This design was run with a modified .lib file in place of the original IHP SG13G2 PDK's. Gate delays, capacitances and power were changed (see the excerpt below), so these are not the results of the original IHP SG13G2. The PDK's .lef, .gds and wire RC files are unchanged.

==> config.mk <==
export PLATFORM = ihp-sg13g2
export DESIGN_NAME = pipe_issue
export DESIGN_NICKNAME = d
export VERILOG_FILES = /design/src/rtl/pipe_issue.sv
export SDC_FILE = /design/constraint.sdc
export NUM_CORES = 1
export LEC_CHECK = 0
export BUFFER_PORTS_ARGS = -buffer_cell sg13g2_buf_4
export CAP_MARGIN = 20
export CORE_MARGIN = 20
export CORE_UTILIZATION = 30
export CTS_BUF_LIST = sg13g2_buf_8
export DETAILED_ROUTE_END_ITERATION = 8
export LIB_FILES = /design/modified/sg13g2_stdcell_typ_1p20V_25C.lib
export SLEW_MARGIN = 20
export SYNTH_ARGS = -nofsm -noshare
export SYNTH_HDL_FRONTEND = slang
export SYNTH_SLANG_ARGS = --single-unit
==> constraint.sdc <==
create_clock -name clk1 -period 6.56 [get_ports clk1]
set_clock_uncertainty 0.15 [all_clocks]
set_input_delay 0 -clock clk1 [delete_from_list [all_inputs] [get_ports clk1]]
set_output_delay 0 -clock clk1 [all_outputs]
set_load 0.03 [all_outputs]
==> src/rtl/pipe_issue.sv <==
// pipe_issue: in-order instruction issue stage in front of a 3-stage pipeline.
//
// Instructions are queued in a FIFO_DEPTH-entry FIFO and the head is issued at
// most once per clock. With PIPE_ISSUE_HAZARD_EN defined, the head is held
// while either source register matches the destination of a real instruction
// issued in the previous HAZ_DEPTH slots, and each such bubble is counted.
// Without the macro the head issues whenever the queue is non-empty.
//
// Ports:
//   clk1          clock, all state on rising edge
//   rst           synchronous active-high reset
//   in_valid      instruction offered on in_*
//   in_ready      queue can accept (low while rst is high)
//   in_rs1/rs2/rd source A, source B, destination register indices
//   in_func       ALU function code (opaque)
//   in_addr       result memory address (opaque)
//   rs1/rs2/rd    registered issued instruction fields (zero on a bubble)
//   func/addr     registered issued instruction fields (zero on a bubble)
//   issue_valid   outputs carry a real instruction this cycle
//   fifo_count    queue occupancy
//   stall_count   hazard bubble count, saturating at 16'hFFFF
//
// Optional feature macro: PIPE_ISSUE_HAZARD_EN (register hazard handling).
module pipe_issue #(
   parameter int unsigned FIFO_DEPTH = 4,
   parameter int unsigned HAZ_DEPTH  = 2
) (
   input  logic        clk1,
   input  logic        rst,
   input  logic        in_valid,
   output logic        in_ready,
   input  logic [3:0]  in_rs1,
   input  logic [3:0]  in_rs2,
   input  logic [3:0]  in_rd,
   input  logic [1:0]  in_func,
   input  logic [7:0]  in_addr,
   output logic [3:0]  rs1,
   output logic [3:0]  rs2,
   output logic [3:0]  rd,
   output logic [1:0]  func,
   output logic [7:0]  addr,
   output logic        issue_valid,
   output logic [4:0]  fifo_count,
   output logic [15:0] stall_count
);

   localparam int unsigned PtrW   = $clog2(FIFO_DEPTH);
   localparam int unsigned InstrW = 22;
   localparam logic [4:0]  DepthC = 5'(FIFO_DEPTH);

   // Entry layout: {rs1, rs2, rd, func, addr}
   logic [InstrW-1:0] mem_q [FIFO_DEPTH];
   logic [PtrW-1:0]   wr_ptr_q, wr_ptr_d;
   logic [PtrW-1:0]   rd_ptr_q, rd_ptr_d;
   logic [4:0]        count_q, count_d;
   logic [InstrW-1:0] out_q, out_d;
   logic              out_vld_q;
   logic [InstrW-1:0] head;
   logic              push, pop, not_empty, hazard;

   assign head      = mem_q[rd_ptr_q];
   assign not_empty = (count_q != 5'd0);

   // Occupancy is taken before any same-cycle pop, so a full queue never
   // accepts even while it is draining.
   assign in_ready  = !rst && (count_q < DepthC);
   assign push      = in_valid && in_ready;
   assign pop       = not_empty && !hazard;

   always_comb begin
      wr_ptr_d = push ? wr_ptr_q + 1'b1 : wr_ptr_q;
      rd_ptr_d = pop  ? rd_ptr_q + 1'b1 : rd_ptr_q;
      count_d  = count_q;
      case ({push, pop})
         2'b10:   count_d = count_q + 5'd1;
         2'b01:   count_d = count_q - 5'd1;
         default: count_d = count_q;
      endcase
      out_d = pop ? head : '0;
   end

   always_ff @(posedge clk1) begin
      if (rst) begin
         wr_ptr_q  <= '0;
         rd_ptr_q  <= '0;
         count_q   <= '0;
         out_q     <= '0;
         out_vld_q <= 1'b0;
      end else begin
         wr_ptr_q  <= wr_ptr_d;
         rd_ptr_q  <= rd_ptr_d;
         count_q   <= count_d;
         out_q     <= out_d;
         out_vld_q <= pop;
      end
   end

   // Queue storage needs no reset: only entries between the pointers are read.
   always_ff @(posedge clk1) begin
      if (push) begin
         mem_q[wr_ptr_q] <= {in_rs1, in_rs2, in_rd, in_func, in_addr};
      end
   end

`ifdef PIPE_ISSUE_HAZARD_EN
   // Slot 0 holds the most recent issue slot; bubbles enter as invalid.
   logic [HAZ_DEPTH-1:0] sb_vld_q;
   logic [3:0]           sb_rd_q [HAZ_DEPTH];
   logic [15:0]          stall_q, stall_d;
   logic [3:0]           head_rs1, head_rs2, head_rd;

   assign head_rs1 = head[21:18];
   assign head_rs2 = head[17:14];
   assign head_rd  = head[13:10];

   always_comb begin
      hazard = 1'b0;
      for (int unsigned i = 0; i < HAZ_DEPTH; i++) begin
         if (sb_vld_q[i] && ((sb_rd_q[i] == head_rs1) || (sb_rd_q[i] == head_rs2))) begin
            hazard = 1'b1;
         end
      end
   end

   // Only hazard bubbles count; an empty queue is not a stall.
   always_comb begin
      stall_d = stall_q;
      if (not_empty && hazard && (stall_q != 16'hFFFF)) begin
         stall_d = stall_q + 16'd1;
      end
   end

   always_ff @(posedge clk1) begin
      if (rst) begin
         sb_vld_q <= '0;
         stall_q  <= '0;
         for (int unsigned i = 0; i < HAZ_DEPTH; i++) begin
            sb_rd_q[i] <= '0;
         end
      end else begin
         sb_vld_q[0] <= pop;
         sb_rd_q[0]  <= head_rd;
         for (int unsigned i = 1; i < HAZ_DEPTH; i++) begin
            sb_vld_q[i] <= sb_vld_q[i-1];
            sb_rd_q[i]  <= sb_rd_q[i-1];
         end
         stall_q <= stall_d;
      end
   end

   assign stall_count = stall_q;
`else
   assign hazard      = 1'b0;
   assign stall_count = 16'h0000;
`endif

   assign {rs1, rs2, rd, func, addr} = out_q;
   assign issue_valid                = out_vld_q;
   assign fifo_count                 = count_q;

endmodule

==> ihp-sg13g2_excerpts/config.mk <==
# Excerpt of ihp-sg13g2/config.mk
# A value set with ?= is a default, which the design's own settings replace.
export DONT_USE_CELLS += \
sg13g2_lgcp_1 \
sg13g2_sighold \
sg13g2_slgcp_1 \
sg13g2_dfrbp_2
export IO_PLACER_V ?= Metal2
export IO_PLACER_H ?= Metal3
export MIN_ROUTING_LAYER    ?= Metal2
export MAX_ROUTING_LAYER    ?= Metal5
==> ihp-sg13g2_excerpts/tech.lef <==
# Excerpt of ihp-sg13g2/lef/sg13g2_tech.lef
LAYER Metal2
  TYPE ROUTING ;
  DIRECTION VERTICAL ;
  PITCH 0.48 ;
  WIDTH 0.20 ;
END Metal2
LAYER Metal3
  TYPE ROUTING ;
  DIRECTION HORIZONTAL ;
  PITCH 0.42 ;
  WIDTH 0.20 ;
END Metal3
LAYER Metal4
  TYPE ROUTING ;
  DIRECTION VERTICAL ;
  PITCH 0.48 ;
  WIDTH 0.20 ;
END Metal4
LAYER Metal5
  TYPE ROUTING ;
  DIRECTION HORIZONTAL ;
  PITCH 0.42 ;
  WIDTH 0.20 ;
END Metal5
# Excerpt of ihp-sg13g2/lef/sg13g2_stdcell.lef
SITE CoreSite
  CLASS CORE ;
  SIZE 0.48 BY 3.78 ;
END CoreSite
==> ihp-sg13g2_excerpts/setRC.tcl <==
# Excerpt of ihp-sg13g2/setRC.tcl
# Resistance in kohm and capacitance in pF, per um of wire. Final timing uses extracted values instead.
set_layer_rc -layer Metal2 -resistance 2.53519E-03 -capacitance 1.69121E-04
set_layer_rc -layer Metal3 -resistance 1.54329E-03 -capacitance 1.82832E-04
set_layer_rc -layer Metal4 -resistance 6.31424E-04 -capacitance 1.66454E-04
set_layer_rc -layer Metal5 -resistance 6.84051E-04 -capacitance 8.57431E-05
set_wire_rc -signal -resistance 2.07259E-03 -capacitance 1.73072E-04
set_wire_rc -clock -resistance 2.48603E-03 -capacitance 1.44812E-04
==> ihp-sg13g2_excerpts/modified/cells.lib <==
/* Modified .lib (not the original IHP SG13G2 values) */
/* Excerpt of the modified library that the flow read. It holds, for a selection of cell families,
   the type with the most total area after synthesis of the first run. It also covers part of the
   worst setup path after synthesis of the first run. Some of that path's arcs have their delay
   table, with only the index points near the path's slews and loads. Where several tables fit an
   arc's edges, the slowest sets its delay; tables that set no delay on this path are left out.
   Further tables are examples, with their first few index points only. Other cells, attributes and
   tables are omitted. */
/* /design/modified/sg13g2_stdcell_typ_1p20V_25C.lib (modified) */
library (sg13g2_stdcell_typ_1p20V_25C) {
  delay_model : table_lookup;
  capacitive_load_unit (1,pf);
  leakage_power_unit : "1pW";
  time_unit : "1ns";
  voltage_unit : "1V";
  nom_voltage : 1.2;
  power_lut_template (POWER_7x7ds1) {
    variable_1 : input_transition_time;
    variable_2 : total_output_net_capacitance;
  }
  lu_table_template (TIMING_DELAY_7x7ds1) {
    variable_1 : input_net_transition;
    variable_2 : total_output_net_capacitance;
  }
  power_lut_template (passive_POWER_7x1ds1) {
    variable_1 : input_transition_time;
  }
  cell (sg13g2_a21oi_1) {
    area : 9.072;
    cell_leakage_power : 101.885;
    pin (Y) {
      direction : "output";
      function : "!((A1*A2)+B1)";
      timing () {
        related_pin : "A1";
        timing_sense : negative_unate;
        timing_type : combinational;
        cell_rise (TIMING_DELAY_7x7ds1) {
          index_1 ("0.0186, 0.0966, 0.174");
          index_2 ("0.001, 0.0234");
          values ( \
            "0.0534776, 0.203721", \
            "0.0828185, 0.240725", \
            "0.0988797, 0.271835" \
          );
        }
      }
    }
    pin (A1) {
      direction : "input";
      capacitance : 0.00262211;
      rise_capacitance : 0.00259775;
      fall_capacitance : 0.00264647;
    }
    pin (A2) {
      direction : "input";
      capacitance : 0.00265306;
      rise_capacitance : 0.00269336;
      fall_capacitance : 0.00261275;
    }
    pin (B1) {
      direction : "input";
      capacitance : 0.00250411;
      rise_capacitance : 0.00256546;
      fall_capacitance : 0.00244278;
    }
  }
  cell (sg13g2_and2_1) {
    area : 9.072;
    cell_leakage_power : 112.84;
    pin (X) {
      direction : "output";
      function : "(A*B)";
      timing () {
        related_pin : "A";
        timing_sense : positive_unate;
        timing_type : combinational;
        cell_rise (TIMING_DELAY_7x7ds1) {
          index_1 ("0.0186, 0.0966, 0.174");
          index_2 ("0.001, 0.0234, 0.039");
          values ( \
            "0.110054, 0.224236, 0.296783", \
            "0.163489, 0.279287, 0.351708", \
            "0.198554, 0.315724, 0.38852" \
          );
        }
      }
      internal_power () {
        related_pin : "B";
        rise_power (POWER_7x7ds1) {
          index_1 ("0.0186, 0.0966, 0.174");
          index_2 ("0.001, 0.0234");
          values ( \
            "0.00993285, 0.0104444", \
            "0.00961947, 0.0100774", \
            "0.00956239, 0.00994414" \
          );
        }
      }
    }
    pin (A) {
      direction : "input";
      capacitance : 0.00251713;
      rise_capacitance : 0.00251893;
      fall_capacitance : 0.00251533;
    }
    pin (B) {
      direction : "input";
      capacitance : 0.00251076;
      rise_capacitance : 0.0025636;
      fall_capacitance : 0.00245791;
    }
  }
  cell (sg13g2_buf_1) {
    area : 7.2576;
    cell_leakage_power : 80.5314;
    pin (X) {
      direction : "output";
      function : "A";
    }
    pin (A) {
      direction : "input";
      capacitance : 0.00199178;
      rise_capacitance : 0.0020176;
      fall_capacitance : 0.00196596;
    }
  }
  cell (sg13g2_buf_8) {
    area : 23.5872;
    pin (X) {
      direction : "output";
      function : "A";
      timing () {
        related_pin : "A";
        timing_sense : positive_unate;
        timing_type : combinational;
        cell_rise (TIMING_DELAY_7x7ds1) {
          index_1 ("0.174, 0.3294, 0.6408");
          index_2 ("0.001, 0.1872");
          values ( \
            "0.206983, 0.339948", \
            "0.269227, 0.410002", \
            "0.355047, 0.512545" \
          );
        }
      }
    }
    pin (A) {
      direction : "input";
      capacitance : 0.00753789;
      rise_capacitance : 0.00766379;
      fall_capacitance : 0.00741199;
    }
  }
  cell (sg13g2_dfrbpq_1) {
    area : 48.9888;
    cell_leakage_power : 316.52;
    pin (Q) {
      direction : "output";
      function : "IQ";
      timing () {
        related_pin : "CLK";
        timing_sense : non_unate;
        timing_type : rising_edge;
        cell_fall (TIMING_DELAY_7x7ds1) {
          index_1 ("0.0186, 0.0966");
          index_2 ("0.0234, 0.039, 0.0648, 0.108");
          values ( \
            "0.309495, 0.360722, 0.445271, 0.58675", \
            "0.365342, 0.416772, 0.501277, 0.642533" \
          );
        }
      }
    }
    pin (CLK) {
      direction : "input";
      capacitance : 0.00249271;
      rise_capacitance : 0.00267242;
      fall_capacitance : 0.00228306;
      internal_power () {
        rise_power (passive_POWER_7x1ds1) {
          index_1 ("0.0186, 0.0966, 0.174");
          values ( \
            "0.013919, 0.0134322, 0.0134655" \
          );
        }
      }
    }
    pin (D) {
      direction : "input";
      capacitance : 0.00127766;
      rise_capacitance : 0.00126858;
      fall_capacitance : 0.00128675;
    }
    pin (RESET_B) {
      direction : "input";
      capacitance : 0.00457799;
      rise_capacitance : 0.00458693;
      fall_capacitance : 0.00457054;
    }
    ff (IQ,IQN) {
      clear : "RESET_B'";
      clocked_on : "CLK";
      next_state : "D";
    }
  }
  cell (sg13g2_inv_1) {
    area : 5.4432;
    cell_leakage_power : 52.2927;
    pin (Y) {
      direction : "output";
      function : "!(A)";
      timing () {
        related_pin : "A";
        timing_sense : negative_unate;
        timing_type : combinational;
        cell_rise (TIMING_DELAY_7x7ds1) {
          index_1 ("0.0186, 0.0966");
          index_2 ("0.001, 0.0234");
          values ( \
            "0.0335205, 0.138382", \
            "0.0649284, 0.207628" \
          );
        }
      }
    }
    pin (A) {
      direction : "input";
      capacitance : 0.00329757;
      rise_capacitance : 0.00335708;
      fall_capacitance : 0.00323807;
    }
  }
  cell (sg13g2_mux2_1) {
    area : 18.144;
    cell_leakage_power : 266.046;
    pin (X) {
      direction : "output";
      function : "(!S*A0)+(S*A1)";
      timing () {
        related_pin : "S";
        timing_sense : negative_unate;
        timing_type : combinational;
        when : "(A0 * !A1)";
        cell_fall (TIMING_DELAY_7x7ds1) {
          index_1 ("0.0186, 0.0966, 0.174");
          index_2 ("0.001, 0.0234");
          values ( \
            "0.259195, 0.382759", \
            "0.321625, 0.445054", \
            "0.361407, 0.484616" \
          );
        }
      }
      internal_power () {
        related_pin : "S";
        rise_power (POWER_7x7ds1) {
          index_1 ("0.0186, 0.0966, 0.174");
          index_2 ("0.001, 0.0234, 0.039");
          values ( \
            "0.008986, 0.0093628, 0.00939002", \
            "0.00889558, 0.00925326, 0.00931108", \
            "0.00886469, 0.00915228, 0.00921327" \
          );
        }
      }
    }
    pin (A0) {
      direction : "input";
      capacitance : 0.00280836;
      rise_capacitance : 0.00285124;
      fall_capacitance : 0.00276546;
    }
    pin (A1) {
      direction : "input";
      capacitance : 0.00291346;
      rise_capacitance : 0.00295617;
      fall_capacitance : 0.00287074;
    }
    pin (S) {
      direction : "input";
      capacitance : 0.00510081;
      rise_capacitance : 0.00514756;
      fall_capacitance : 0.00505407;
    }
  }
  cell (sg13g2_nand2b_1) {
    area : 9.072;
    cell_leakage_power : 144.052;
    pin (Y) {
      direction : "output";
      function : "!(!A_N*B)";
    }
    pin (A_N) {
      direction : "input";
      capacitance : 0.00197312;
      rise_capacitance : 0.00199945;
      fall_capacitance : 0.00194679;
    }
    pin (B) {
      direction : "input";
      capacitance : 0.00266233;
      rise_capacitance : 0.00276646;
      fall_capacitance : 0.0025582;
    }
  }
  cell (sg13g2_nand2b_2) {
    area : 14.5152;
    pin (Y) {
      direction : "output";
      function : "!(!A_N*B)";
      timing () {
        related_pin : "A_N";
        timing_sense : positive_unate;
        timing_type : combinational;
        cell_fall (TIMING_DELAY_7x7ds1) {
          index_1 ("0.174, 0.3294");
          index_2 ("0.001, 0.0468, 0.078");
          values ( \
            "0.221323, 0.378558, 0.478166", \
            "0.278943, 0.439875, 0.53959" \
          );
        }
      }
    }
    pin (A_N) {
      direction : "input";
      capacitance : 0.00193572;
      rise_capacitance : 0.00196424;
      fall_capacitance : 0.00190721;
    }
    pin (B) {
      direction : "input";
      capacitance : 0.00494178;
      rise_capacitance : 0.00502337;
      fall_capacitance : 0.00486019;
    }
  }
  cell (sg13g2_nor4_2) {
    area : 21.7728;
    cell_leakage_power : 153.642;
    pin (Y) {
      direction : "output";
      function : "!(A+B+C+D)";
      timing () {
        related_pin : "B";
        timing_sense : negative_unate;
        timing_type : combinational;
        cell_rise (TIMING_DELAY_7x7ds1) {
          index_1 ("0.0186, 0.0966, 0.174");
          index_2 ("0.001, 0.0468");
          values ( \
            "0.177691, 0.636619", \
            "0.220059, 0.681206", \
            "0.247634, 0.716667" \
          );
        }
      }
    }
    pin (A) {
      direction : "input";
      capacitance : 0.00541335;
      rise_capacitance : 0.00535081;
      fall_capacitance : 0.00547588;
    }
    pin (B) {
      direction : "input";
      capacitance : 0.00537413;
      rise_capacitance : 0.00535782;
      fall_capacitance : 0.00539043;
    }
    pin (C) {
      direction : "input";
      capacitance : 0.00533174;
      rise_capacitance : 0.00535814;
      fall_capacitance : 0.00530533;
    }
    pin (D) {
      direction : "input";
      capacitance : 0.00520193;
      rise_capacitance : 0.00537556;
      fall_capacitance : 0.0050283;
    }
  }
  cell (sg13g2_o21ai_1) {
    area : 9.072;
    cell_leakage_power : 103.845;
    pin (Y) {
      direction : "output";
      function : "!((A1+A2)*B1)";
      timing () {
        related_pin : "A1";
        timing_sense : negative_unate;
        timing_type : combinational;
        cell_rise (TIMING_DELAY_7x7ds1) {
          index_1 ("0.0186, 0.0966");
          index_2 ("0.001, 0.0234, 0.039");
          values ( \
            "0.102936, 0.344386, 0.509715", \
            "0.146836, 0.394289, 0.560055" \
          );
        }
      }
    }
    pin (A1) {
      direction : "input";
      capacitance : 0.00448416;
      rise_capacitance : 0.00460736;
      fall_capacitance : 0.00436096;
    }
    pin (A2) {
      direction : "input";
      capacitance : 0.004443;
      rise_capacitance : 0.00469163;
      fall_capacitance : 0.00419437;
    }
    pin (B1) {
      direction : "input";
      capacitance : 0.00426881;
      rise_capacitance : 0.00438849;
      fall_capacitance : 0.00414912;
    }
  }
  cell (sg13g2_or4_1) {
    area : 14.5152;
    cell_leakage_power : 84.3941;
    pin (X) {
      direction : "output";
      function : "(A+B+C+D)";
      timing () {
        related_pin : "A";
        timing_sense : positive_unate;
        timing_type : combinational;
        cell_rise (TIMING_DELAY_7x7ds1) {
          index_1 ("0.0186, 0.0966");
          index_2 ("0.001, 0.0234, 0.039");
          values ( \
            "0.0871395, 0.176976, 0.233975", \
            "0.142713, 0.232352, 0.28937" \
          );
        }
      }
    }
    pin (A) {
      direction : "input";
      capacitance : 0.00297603;
      rise_capacitance : 0.00299117;
      fall_capacitance : 0.00296088;
    }
    pin (B) {
      direction : "input";
      capacitance : 0.00287172;
      rise_capacitance : 0.00291209;
      fall_capacitance : 0.00283137;
    }
    pin (C) {
      direction : "input";
      capacitance : 0.00283405;
      rise_capacitance : 0.00289268;
      fall_capacitance : 0.00277543;
    }
    pin (D) {
      direction : "input";
      capacitance : 0.00273963;
      rise_capacitance : 0.00285956;
      fall_capacitance : 0.00261971;
    }
  }
  cell (sg13g2_tiehi) {
    area : 7.2576;
    cell_leakage_power : 58.6468;
    pin (L_HI) {
      direction : "output";
      function : "1";
    }
  }
}
Results with the modified .lib:
# == Use of the excerpt's cells after synthesis of the first run ==
# synth_cells_by_type
lib_cell,count,total_area_um2
dfrbpq_1,120,5878.7
mux2_1,85,1542.2
and2_1,24,217.7
buf_1,24,174.2
buf_8,6,141.5
a21oi_1,8,72.6
nor4_2,3,65.3
nand2b_1,4,36.3
nand2b_2,2,29.0
or4_1,2,29.0
inv_1,4,21.8
o21ai_1,2,18.1
tiehi,1,7.3
other types (17),55,1213.8
total,340,9447.5

# == Worst setup path after synthesis of the first run, arc by arc ==
# Ideal clock, no wire load.
# synth_path_start
path_kind,reg-to-reg
launch_clk_at_ns,0.0000
# synth_arcs
lib_cell,arc,edges,input_slew_ns,load_pF,arc_delay_ns,t_out_ns
dfrbpq_1,CLK -> Q,rise -> fall,0.0000,0.0438,0.3630,0.3630
nand2b_2,A_N -> Y,fall -> fall,0.2062,0.0219,0.3052,0.6683
nor4_2,B -> Y,fall -> rise,0.1205,0.0308,0.5296,1.1979
buf_8,A -> X,rise -> rise,0.5330,0.0515,0.3665,1.5644
mux2_1,S -> X,rise -> fall,0.1022,0.0013,0.3261,1.8905
# synth_capture
t_arrival_ns,1.8905
t_required_ns,6.2158
setup_slack_ns,4.3253

Results with the modified .lib:
==> impl_metrics.csv, run 1 <==
group,metric,value,unit
detailed_routing,vias,3173,
timing,rsz0062_at_grt,"no",
worst_setup_path,crit_top_cell,"buf_1",
timing,holdWs,0.328,ns
grt,grt_pass1_wl,25200,um
worst_setup_path,endpoint_kind,"flop",
clock_network,clock_sinks,120,
layout,final_area,12600,um2
grt,grt-ovfl-total,0,
grt,antenna_found_initial,0,
detailed_routing,wl_metal2,9330,um
run,cap_violations,0,
timing,tns,0,ns
clock_network,postCtsSetupRepairBufs,0,
worst_setup_path,path_depth,5,
worst_setup_path,cp_slowest_cell,"buf_1",
timing,drv_slew,0,
pwr,power.leakage,1200,nW
detailed_routing,viasPerCell,5.32,
logic_synthesis,seq_area_frac_synth,0.622,
worst_setup_path,worstPathArrival,3.23,ns
layout,final_cell_mix,"120 x dfrbpq_1, 120 x tiehi, 85 x mux2_1",
worst_setup_path,path_delay_family,"buffers and inverters",
detailed_routing,wirelength,16200,um
floorplan,taps,0,
detailed_routing,wl_metal3,6800,um
hold_path,hold_depth,4,
floorplan,initial_utilization,0.307,
floorplan,coreArea,30800,um2
placed_design,numPortBuffers,53,
timing,period_share,0.460,
worst_setup_path,reg2reg_to,"mem_q[1][21]$_DFFE_PP_",
clock_network,htree_levels,5,
logic_synthesis,synth.avg_cell_area,27.8,um2
placed_design,place.gp.congestion,0.501,
detailed_routing,postRouteAntennaNets,0,
status,violations,"max-fanout violations",
placed_design,hpwlAfterDp,11600,um
floorplan,rows,46,
logic_synthesis,synth-warning-count,1,
logic_synthesis,netlist_instances,340,
floorplan,die_w,217,um
timing,max_freq,332,MHz
floorplan,die_h,217,um
timing,relSlewSlack,0.636,
placed_design,placed_area,11000,um2
logic_synthesis,yosysTopAreaCellShare,0.622,
hold_path,worst_hold_path_type,"in2reg",
detailed_routing,first_iter_violations,81,
logic_synthesis,synth_top_area_cell,"dfrbpq_1",
logic_synthesis,synthDistinctLibCells,30,
grt,grt_pass1_vias,3511,
placed_design,placed_cells,514,
worst_setup_path,required,6.77,ns
detailed_routing,remaining_drc_errors,0,
worst_setup_path,r2r_cells,5,
logic_synthesis,synth_area_leaders,"dfrbpq_1 62%, mux2_1 16%, mux4_1 8.9%",
layout,drive_gt1_frac,0.188,
detailed_routing,firstDrtPassIters,4,
grt,track_usage,0.0469,
layout,area_growth,33.2,%
worst_setup_path,crit_type,"reg2reg",
worst_setup_path,cp_num_buf_inv,2,
clock_network,cts_tree,"built",
timing,finalCriticalPeriod,3.02,ns
layout,final_util,0.409,
worst_setup_path,cp-start-kind,"flop",
detailed_routing,wl_metal4,110,um
timing,finalHoldViolCount,0,
logic_synthesis,ys_ff_latch,120,
worst_setup_path,critPathMaxStageDelay,0.58,ns
worst_setup_path,path_max_fanout,8,
layout,antenna_cells,0,
pwr,peakVddDrop,0.00143,V
clock_network,cts_inserted_buffers,49,
pwr,p_total,2.50,mW
hold_path,min_to,"wr_ptr_q[0]$_SDFFE_PP0P_",
clock_network,cts_max_path_buffers,3,
worst_setup_path,r2r_start,"fifo_count[2]$_SDFFE_PP0P_",
clock_network,clkTransAtPathRegs,0.04,ns
worst_setup_path,cp_cell_sequence,"nand2b_2, nor4_2, buf_1, buf_1, mux2_2",
timing,fin_ws,3.54,ns
pwr,power_density,199,nW/um2
logic_synthesis,syn_area,9450,um2
worst_setup_path,reg2reg_slack,3.54,ns
floorplan,io_pins,70,
detailed_routing,wl_per_cell,27.3,um
clock_network,insertion_delay,0.56,ns
layout,stdcell_count,596,
timing,setup_viol,0,
hold_path,min_from,"in_valid",
placed_design,dpl_worst_slack,3.49,ns
floorplan,die_area,47300,um2
logic_synthesis,ys.flop_type,"dfrbpq_1",
timing,worst_slew_pin_slew,0.912,ns
grt,grt_max_degree,17,
status,status,"finished, violations left",
layout,layout.nets,615,
clock_network,cts-root-buf,"buf_8",
timing,drv_fanout,1,
[kinds of logic after synthesis]
group | synth area share
AOI/OAI and AO/OA | 0.0161
buffers and inverters | 0.0417
DFF | 0.622
muxes | 0.258
other | 0.00154
and+or+nand+nor | 0.0601
[Yosys cell counts (3+ instances only)]
| cell type | n |
|---|---|
| nor4_2 | 3 |
| a21o_1 | 4 |
| nor2_1 | 3 |
| and2_1 | 24 |
| buf_8 | 6 |
| buf_2 | 3 |
| nand3_1 | 3 |
| dfrbpq_1 | 120 |
| a21oi_1 | 8 |
| mux2_1 | 85 |
| buf_1 | 24 |
| mux2_2 | 3 |
| mux4_1 | 22 |
| inv_1 | 4 |
| or2_1 | 3 |
| nand2b_1 | 4 |
[cell type report]
type | instances | area, um2
fillers | 1834 | 18200
flip-flops and latches | 120 | 5880
multi-input cells | 179 | 3160
repair buffers | 100 | 1340
clock buffers | 49 | 1160
tie cells | 136 | 987
clock inverters | 8 | 43.5
inverters | 4 | 21.8
[layer usage]
layer   vias to the layer above  part of all wire  track usage
Metal1                     1706                 -            -
Metal4                        0            0.0068            0
Metal3                       24              0.42       0.0727
Metal5                        -                 0            0
Metal2                     1443              0.57        0.120
[sequential cells by signal (all words and copies together), names as in the netlist]
| register | count |
|---|---|
| issue_valid | 1 |
| rd_ptr_q | 2 |
| out_q | 22 |
| mem_q | 88 |
| fifo_count | 5 |
| wr_ptr_q | 2 |
[tightest hold or removal path: cells and delay by family]
family,cells,cell delay [ns]
AND/OR/NAND/NOR,1,0.08
buffers and inverters,2,0.82
AO/OA/AOI/OAI,1,0.07
[what timing repair did]
| item | CTS | global route |
|---|---|---|
| endpoints found under the setup margin | 0 | 0 |
| endpoints found under the hold margin | 99 | 0 |
| hold buffers | 25 | 0 |
| resized for setup | 0 | 0 |
[power breakdown]
group          switching [mW]  internal [mW]
Combinational          0.0755          0.135
Clock                   0.233          0.527
Sequential             0.0499           1.48
Total                   0.358           2.14
[worst max path at each step]
stage / startpoint / to
finish: fifo_count[2]$_SDFFE_PP0P_ / mem_q[1][21]$_DFFE_PP_
global route: fifo_count[2]$_SDFFE_PP0P_ / mem_q[1][21]$_DFFE_PP_
CTS: fifo_count[2]$_SDFFE_PP0P_ / mem_q[1][21]$_DFFE_PP_
detailed placement: fifo_count[2]$_SDFFE_PP0P_ / mem_q[1][21]$_DFFE_PP_
global placement: fifo_count[2]$_SDFFE_PP0P_ / mem_q[1][21]$_DFFE_PP_
floorplan: fifo_count[2]$_SDFFE_PP0P_ / mem_q[1][10]$_DFFE_PP_
No activity file was read; power rests on OpenSTA's default activity.
==> inputs of run 2 (changes only) <==
==> constraint.sdc (replaced) <==
create_clock -name clk1 -period 3.1 [get_ports clk1]
set_clock_uncertainty 0.15 [all_clocks]
set_input_delay 0 -clock clk1 [delete_from_list [all_inputs] [get_ports clk1]]
set_output_delay 0 -clock clk1 [all_outputs]
set_load 0.03 [all_outputs]
Results with the modified .lib:
==> run 2 against run 1 <==
The flow still finishes with violations (max-fanout violations). Critical path depth shrank 1. Final area grew 0.39%. Non-clock buffer count grew 3. Via count shrank 1.1%. Wire length shrank 1.8%. Sequential share of layout area shrank 0.18 points. Die area is the same. Combinational power grew 110%. Worst hold slack lost 0.11 ns. Critical path type unchanged. Largest power group unchanged.
==> impl_metrics.csv, run 2 (synthesis gave the netlist of run 1 again) <==
group,metric,value,unit
clock_network,cts_tree,"built",
timing,finalHoldViolCount,0,
layout,antenna_cells,0,
layout,final_util,0.410,
worst_setup_path,r2r_cells,4,
layout,area_growth,33.7,%
clock_network,postCtsSetupRepairBufs,0,
detailed_routing,first_iter_violations,117,
clock_network,htree_levels,5,
floorplan,coreArea,30800,um2
floorplan,die_area,47300,um2
worst_setup_path,crit_type,"reg2reg",
floorplan,taps,0,
layout,final_area,12600,um2
floorplan,initial_utilization,0.307,
pwr,power_density,419,nW/um2
layout,num-fill-cells,1802,
clock_network,clock_sinks,120,
timing,rsz0062_at_grt,"no",
floorplan,die_w,217,um
detailed_routing,wl_per_cell,26.6,um
grt,grt_pass1_wl,25100,um
layout,layout.nets,618,
worst_setup_path,reg2reg_slack,0.57,ns
layout,multi_input_area,3160,um2
layout,largest_register,"mem_q",
pwr,p_total,5.29,mW
timing,relSlewSlack,0.720,
status,violations,"max-fanout violations",
floorplan,io_pins,70,
layout,drive_gt1_frac,0.199,
hold_path,worst_hold_path_type,"in2reg",
detailed_routing,postRouteAntennaNets,0,
worst_setup_path,worstPathArrival,2.76,ns
worst_setup_path,endpoint_kind,"flop",
layout,register_area,5880,um2
clock_network,hold_buffers,25,
run,cap_violations,0,
grt,grt-ovfl-total,0,
hold_path,min_from,"rst",
clock_network,cts_inserted_buffers,49,
hold_path,hold_depth,3,
clock_network,cts_max_path_buffers,3,
pwr,peakVddDrop,0.00417,V
grt,antenna_found_initial,0,
hold_path,min_to,"fifo_count[0]$_SDFFE_PP0P_",
timing,worst_slew_pin_slew,0.701,ns
floorplan,rows,46,
pwr,power.leakage,1200,nW
detailed_routing,firstDrtPassIters,4,
timing,drv_slew,0,
worst_setup_path,path_max_fanout,8,
timing,setup_viol,0,
detailed_routing,remaining_drc_errors,0,
layout,largest_reg_flops,88,
worst_setup_path,cp-start-kind,"flop",
grt,track_usage,0.0471,
detailed_routing,viasPerCell,5.24,
placed_design,placed_area,11000,um2
placed_design,place.gp.congestion,0.502,
detailed_routing,vias,3139,
detailed_routing,wirelength,15900,um
placed_design,hpwlAfterDp,11600,um
status,status,"finished, violations left",
grt,grt_max_degree,17,
clock_network,cts-root-buf,"buf_8",
floorplan,die_h,217,um
layout,final_cell_mix,"120 x dfrbpq_1, 120 x tiehi, 85 x mux2_1",
grt,grt_pass1_vias,3558,
timing,max_freq,396,MHz
timing,period_share,0.815,
timing,drv_fanout,1,
worst_setup_path,reg2reg_to,"mem_q[3][19]$_DFFE_PP_",
clock_network,clkTransAtPathRegs,0.04,ns
clock_network,insertion_delay,0.57,ns
worst_setup_path,required,3.33,ns
clock_network,ctsResizeCount,0,
worst_setup_path,r2r_start,"fifo_count[2]$_SDFFE_PP0P_",
timing,finalCriticalPeriod,2.53,ns
timing,tns,0,ns
placed_design,numPortBuffers,53,
==> run 2: worst max path at each step <==
stage,from,endpoint,slack (ns),cells past startpoint
3_3_place_gp,fifo_count[2]$_SDFFE_PP0P_,mem_q[3][7]$_DFFE_PP_,0.63,4
5_1_grt,fifo_count[2]$_SDFFE_PP0P_,mem_q[3][5]$_DFFE_PP_,0.36,4
2_1_floorplan,fifo_count[2]$_SDFFE_PP0P_,mem_q[1][10]$_DFFE_PP_,0.87,4
6_report,fifo_count[2]$_SDFFE_PP0P_,mem_q[3][19]$_DFFE_PP_,0.57,4
3_5_place_dp,fifo_count[2]$_SDFFE_PP0P_,mem_q[3][11]$_DFFE_PP_,0.50,4
4_1_cts,fifo_count[2]$_SDFFE_PP0P_,mem_q[3][19]$_DFFE_PP_,0.49,4
==> run 2: report_power, final <==
part | switching, mW | internal (mW)
Combinational | 0.156 | 0.287
Clock | 0.489 | 1.11
Sequential | 0.107 | 3.14
==> run 2: final cells by class <==
cell class / count / share of cell area
Sequential cell: 120 / 0.465
Tie cell: 136 / 0.0781
Multi-Input combinational cell: 179 / 0.250
Clock inverter: 8 / 0.00345
Timing Repair Buffer: 103 / 0.110
Clock buffer: 49 / 0.0915
Inverter: 4 / 0.00172
==> run 2: per-layer routing <==
layer / GRT usage / routed length, um
Metal5: 0 / 0
Metal4: 0 / 21
Metal3: 0.0744 / 6970
Metal2: 0.119 / 8950
==> run 2: through the flow <==
stage                     hold slack (ns)  cells  setup slack, ns
after floorplan                    0.0131    474            0.865
after global placement              0.108    517            0.634
after detailed placement            0.117    517            0.497
after CTS                           0.184    599            0.492
after global routing                0.179    599            0.356
final                               0.214    599            0.572
==> run 2: worst max-delay path, cell delays in order (launching register included) <==
cell and delay (ns):
dfrbpq_1 0.33, nand2b_2 0.28, nor4_2 0.66, buf_2 0.53
mux2_1 0.40
==> inputs of run 3 (changes only) <==
==> constraint.sdc (replaced) <==
create_clock -name clk1 -period 2.1 [get_ports clk1]
set_clock_uncertainty 0.15 [all_clocks]
set_input_delay 0 -clock clk1 [delete_from_list [all_inputs] [get_ports clk1]]
set_output_delay 0 -clock clk1 [all_outputs]
set_load 0.03 [all_outputs]
Results with the modified .lib:
==> run 3 against run 2 <==
The flow still finishes with violations (max-fanout violations). Sequential cell count is the same. Sequential power grew 48%. Wire length about the same. Worst hold slack lost 0.0019 ns. First-iteration DRC count is 14% lower. Critical path depth did not move. Worst setup slack got worse by 0.51 ns. Via count is 0.41% higher. Clock power increased by 48%. Count of clock-buffer cells in the layout did not move. Non-clock buffer count rose by 14. Critical path type unchanged. Critical endpoint is now mem_q[2][17]$_DFFE_PP_.
==> impl_metrics.csv, run 3 (synthesis gave the netlist of run 1 again) <==
group,metric,value,unit
worst_setup_path,path_max_fanout,7,
floorplan,coreArea,30800,um2
worst_setup_path,crit_type,"reg2reg",
clock_network,htree_levels,5,
worst_setup_path,cp-start-kind,"flop",
layout,largest_register,"mem_q",
status,violations,"max-fanout violations",
detailed_routing,viasPerCell,5.13,
grt,grt_max_degree,17,
worst_setup_path,reg2reg_slack,0.06,ns
clock_network,cts_inserted_buffers,49,
hold_path,hold_depth,3,
placed_design,hpwlAfterDp,11800,um
pwr,p_comb_frac,0.086,
worst_setup_path,path_delay_family,"simple AND/OR/NAND/NOR gates",
placed_design,dpl_worst_slack,0.0345,ns
placed_design,placed_area,11300,um2
clock_network,clock_sinks,120,
placed_design,placed_cells,526,
pwr,peakVddDrop,0.00459,V
layout,antenna_cells,0,
worst_setup_path,cp_num_buf_inv,1,
floorplan,rows,46,
floorplan,die_area,47300,um2
status,status,"finished, violations left",
detailed_routing,firstDrtPassIters,4,
layout,final_common_cell,"tiehi",
placed_design,place.gp.congestion,0.497,
timing,max_freq,491,MHz
grt,track_usage,0.0472,
timing,finalCriticalPeriod,2.04,ns
pwr,power.internal,6.72,mW
floorplan,taps,0,
worst_setup_path,cp_slowest_cell,"or4_1",
clock_network,insertion_delay,0.57,ns
layout,drive_gt1_frac,0.223,
worst_setup_path,critPathMaxStageDelay,0.44,ns
hold_path,min_to,"wr_ptr_q[0]$_SDFFE_PP0P_",
timing,holdWs,0.213,ns
detailed_routing,vias,3152,
timing,drv_slew,0,
layout,largest_reg_flops,88,
grt,grt-ovfl-total,0,
pwr,p_sw,1.11,mW
layout,stdcell_count,614,
detailed_routing,wl_metal3,6750,um
pwr,p_clk_frac,0.302,
worst_setup_path,cp_cell_sequence,"nand2b_2, or4_1, buf_1, mux2_1",
timing,worst_slew_pin_slew,0.341,ns
pwr,power_density,601,nW/um2
pwr,switching_share,0.142,
timing,period_share,0.970,
timing,finalHoldViolCount,0,
clock_network,cts_max_path_buffers,3,
timing,rsz0062_at_grt,"yes",
worst_setup_path,endpoint_kind,"flop",
grt,grt_pass1_vias,3583,
timing,setup_viol,0,
layout,area_growth,37.9,%
detailed_routing,wl_metal4,50,um
detailed_routing,first_iter_violations,101,
detailed_routing,wirelength,15900,um
worst_setup_path,required,2.33,ns
worst_setup_path,r2r_start,"fifo_count[2]$_SDFFE_PP0P_",
run,cap_violations,0,
floorplan,io_pins,70,
worst_setup_path,worstPathArrival,2.27,ns
grt,grt_pass1_wl,25300,um
worst_setup_path,reg2reg_to,"mem_q[2][17]$_DFFE_PP_",
hold_path,min_from,"rst",
detailed_routing,wl_per_cell,26.0,um
placed_design,numPortBuffers,53,
layout,layout.nets,632,
timing,fin_ws,0.0620,ns
pwr,sequentialPowerShare,0.612,
floorplan,die_w,217,um
floorplan,die_h,217,um
timing,relSlewSlack,0.864,
hold_path,worst_hold_path_type,"in2reg",
timing,drv_fanout,1,
floorplan,initial_utilization,0.307,
detailed_routing,postRouteAntennaNets,0,
layout,final_cell_mix,"120 x tiehi, 117 x dfrbpq_1, 85 x mux2_1",
pwr,power.leakage,1190,nW
layout,final_area,13000,um2
clock_network,clkTransAtPathRegs,0.04,ns
clock_network,cts-root-buf,"buf_8",
clock_network,cts_tree,"built",
grt,antenna_found_initial,0,
detailed_routing,wl_metal2,9150,um
timing,tns,0,ns
worst_setup_path,r2r_cells,4,
detailed_routing,remaining_drc_errors,0,
-- run 3: cell types whose count changed in the layout (fill, tap and decap cells not counted), moves of 2 or more --
cell	previous run	this run
buf_1	18	20
buf_16	0	2
buf_2	6	3
buf_4	53	55
buf_8	50	62
dfrbpq_1	120	117
dfrbpq_2	0	3
-- run 3: final cells by class --
class | count | area [um2]
clock buffer | 49 | 1160
clock inverter | 9 | 49.0
fill | 1788 | 17800
inverter | 4 | 21.8
multi-input combinational | 179 | 3170
sequential | 120 | 5880
tie | 136 | 987
timing repair buffer | 117 | 1760
-- run 3: timing repair --
item,4_1_cts,5_1_grt
hold buffers,24,0
gates cloned,0,0
setup buffers,1,5
pin swaps,1,2
endpoints found under the setup margin,1,57
gates resized for setup,1,7
endpoints found under the hold margin,98,0
-- run 3: how the worst max path moves through the flow --
stage,start,end,slack [ns],depth (start not counted)
5_1_grt,fifo_count[2]$_SDFFE_PP0P_,mem_q[2][20]$_DFFE_PP_,-0.05,4
4_1_cts,fifo_count[2]$_SDFFE_PP0P_,mem_q[0][8]$_DFFE_PP_,0.01,5
6_report,fifo_count[2]$_SDFFE_PP0P_,mem_q[2][17]$_DFFE_PP_,0.06,4
3_5_place_dp,fifo_count[2]$_SDFFE_PP0P_,mem_q[0][8]$_DFFE_PP_,0.03,5
2_1_floorplan,fifo_count[3]$_SDFFE_PP0P_,mem_q[1][10]$_DFFE_PP_,0.01,4
3_3_place_gp,rd_ptr_q[0]$_SDFFE_PP0P_,out_q[1]$_SDFF_PP0_,0.06,3
-- run 3: worst min-delay path: stages --
cell	delay, ns
dlygate4sd3_1	0.61
buf_4	0.22
a21oi_1	0.05
-- run 3: per-layer routing --
metal	up-vias	track usage	share of wire
Metal5	-	0	0
Metal4	0	0	0.0031
Metal3	15	0.0730	0.42
Metal2	1396	0.121	0.57
Metal1	1741	-	-
-- run 3: through the flow --
step	total power [mW]	utilization
after detailed placement	5.49	0.368
after global placement	5.46	0.368
final	7.84	0.423
after global routing	8.09	0.423
after CTS	7.88	0.420
after floorplan	5.27	-
-- run 3: power by group through the flow --
stage | clock (mW) | sequential, mW | combinational, mW
floorplan | 0 | 4.80 | 0.476
global placement | 0 | 4.83 | 0.630
detailed placement | 0 | 4.85 | 0.642
CTS | 2.41 | 4.80 | 0.676
global route | 2.53 | 4.83 | 0.732
finish | 2.37 | 4.79 | 0.674
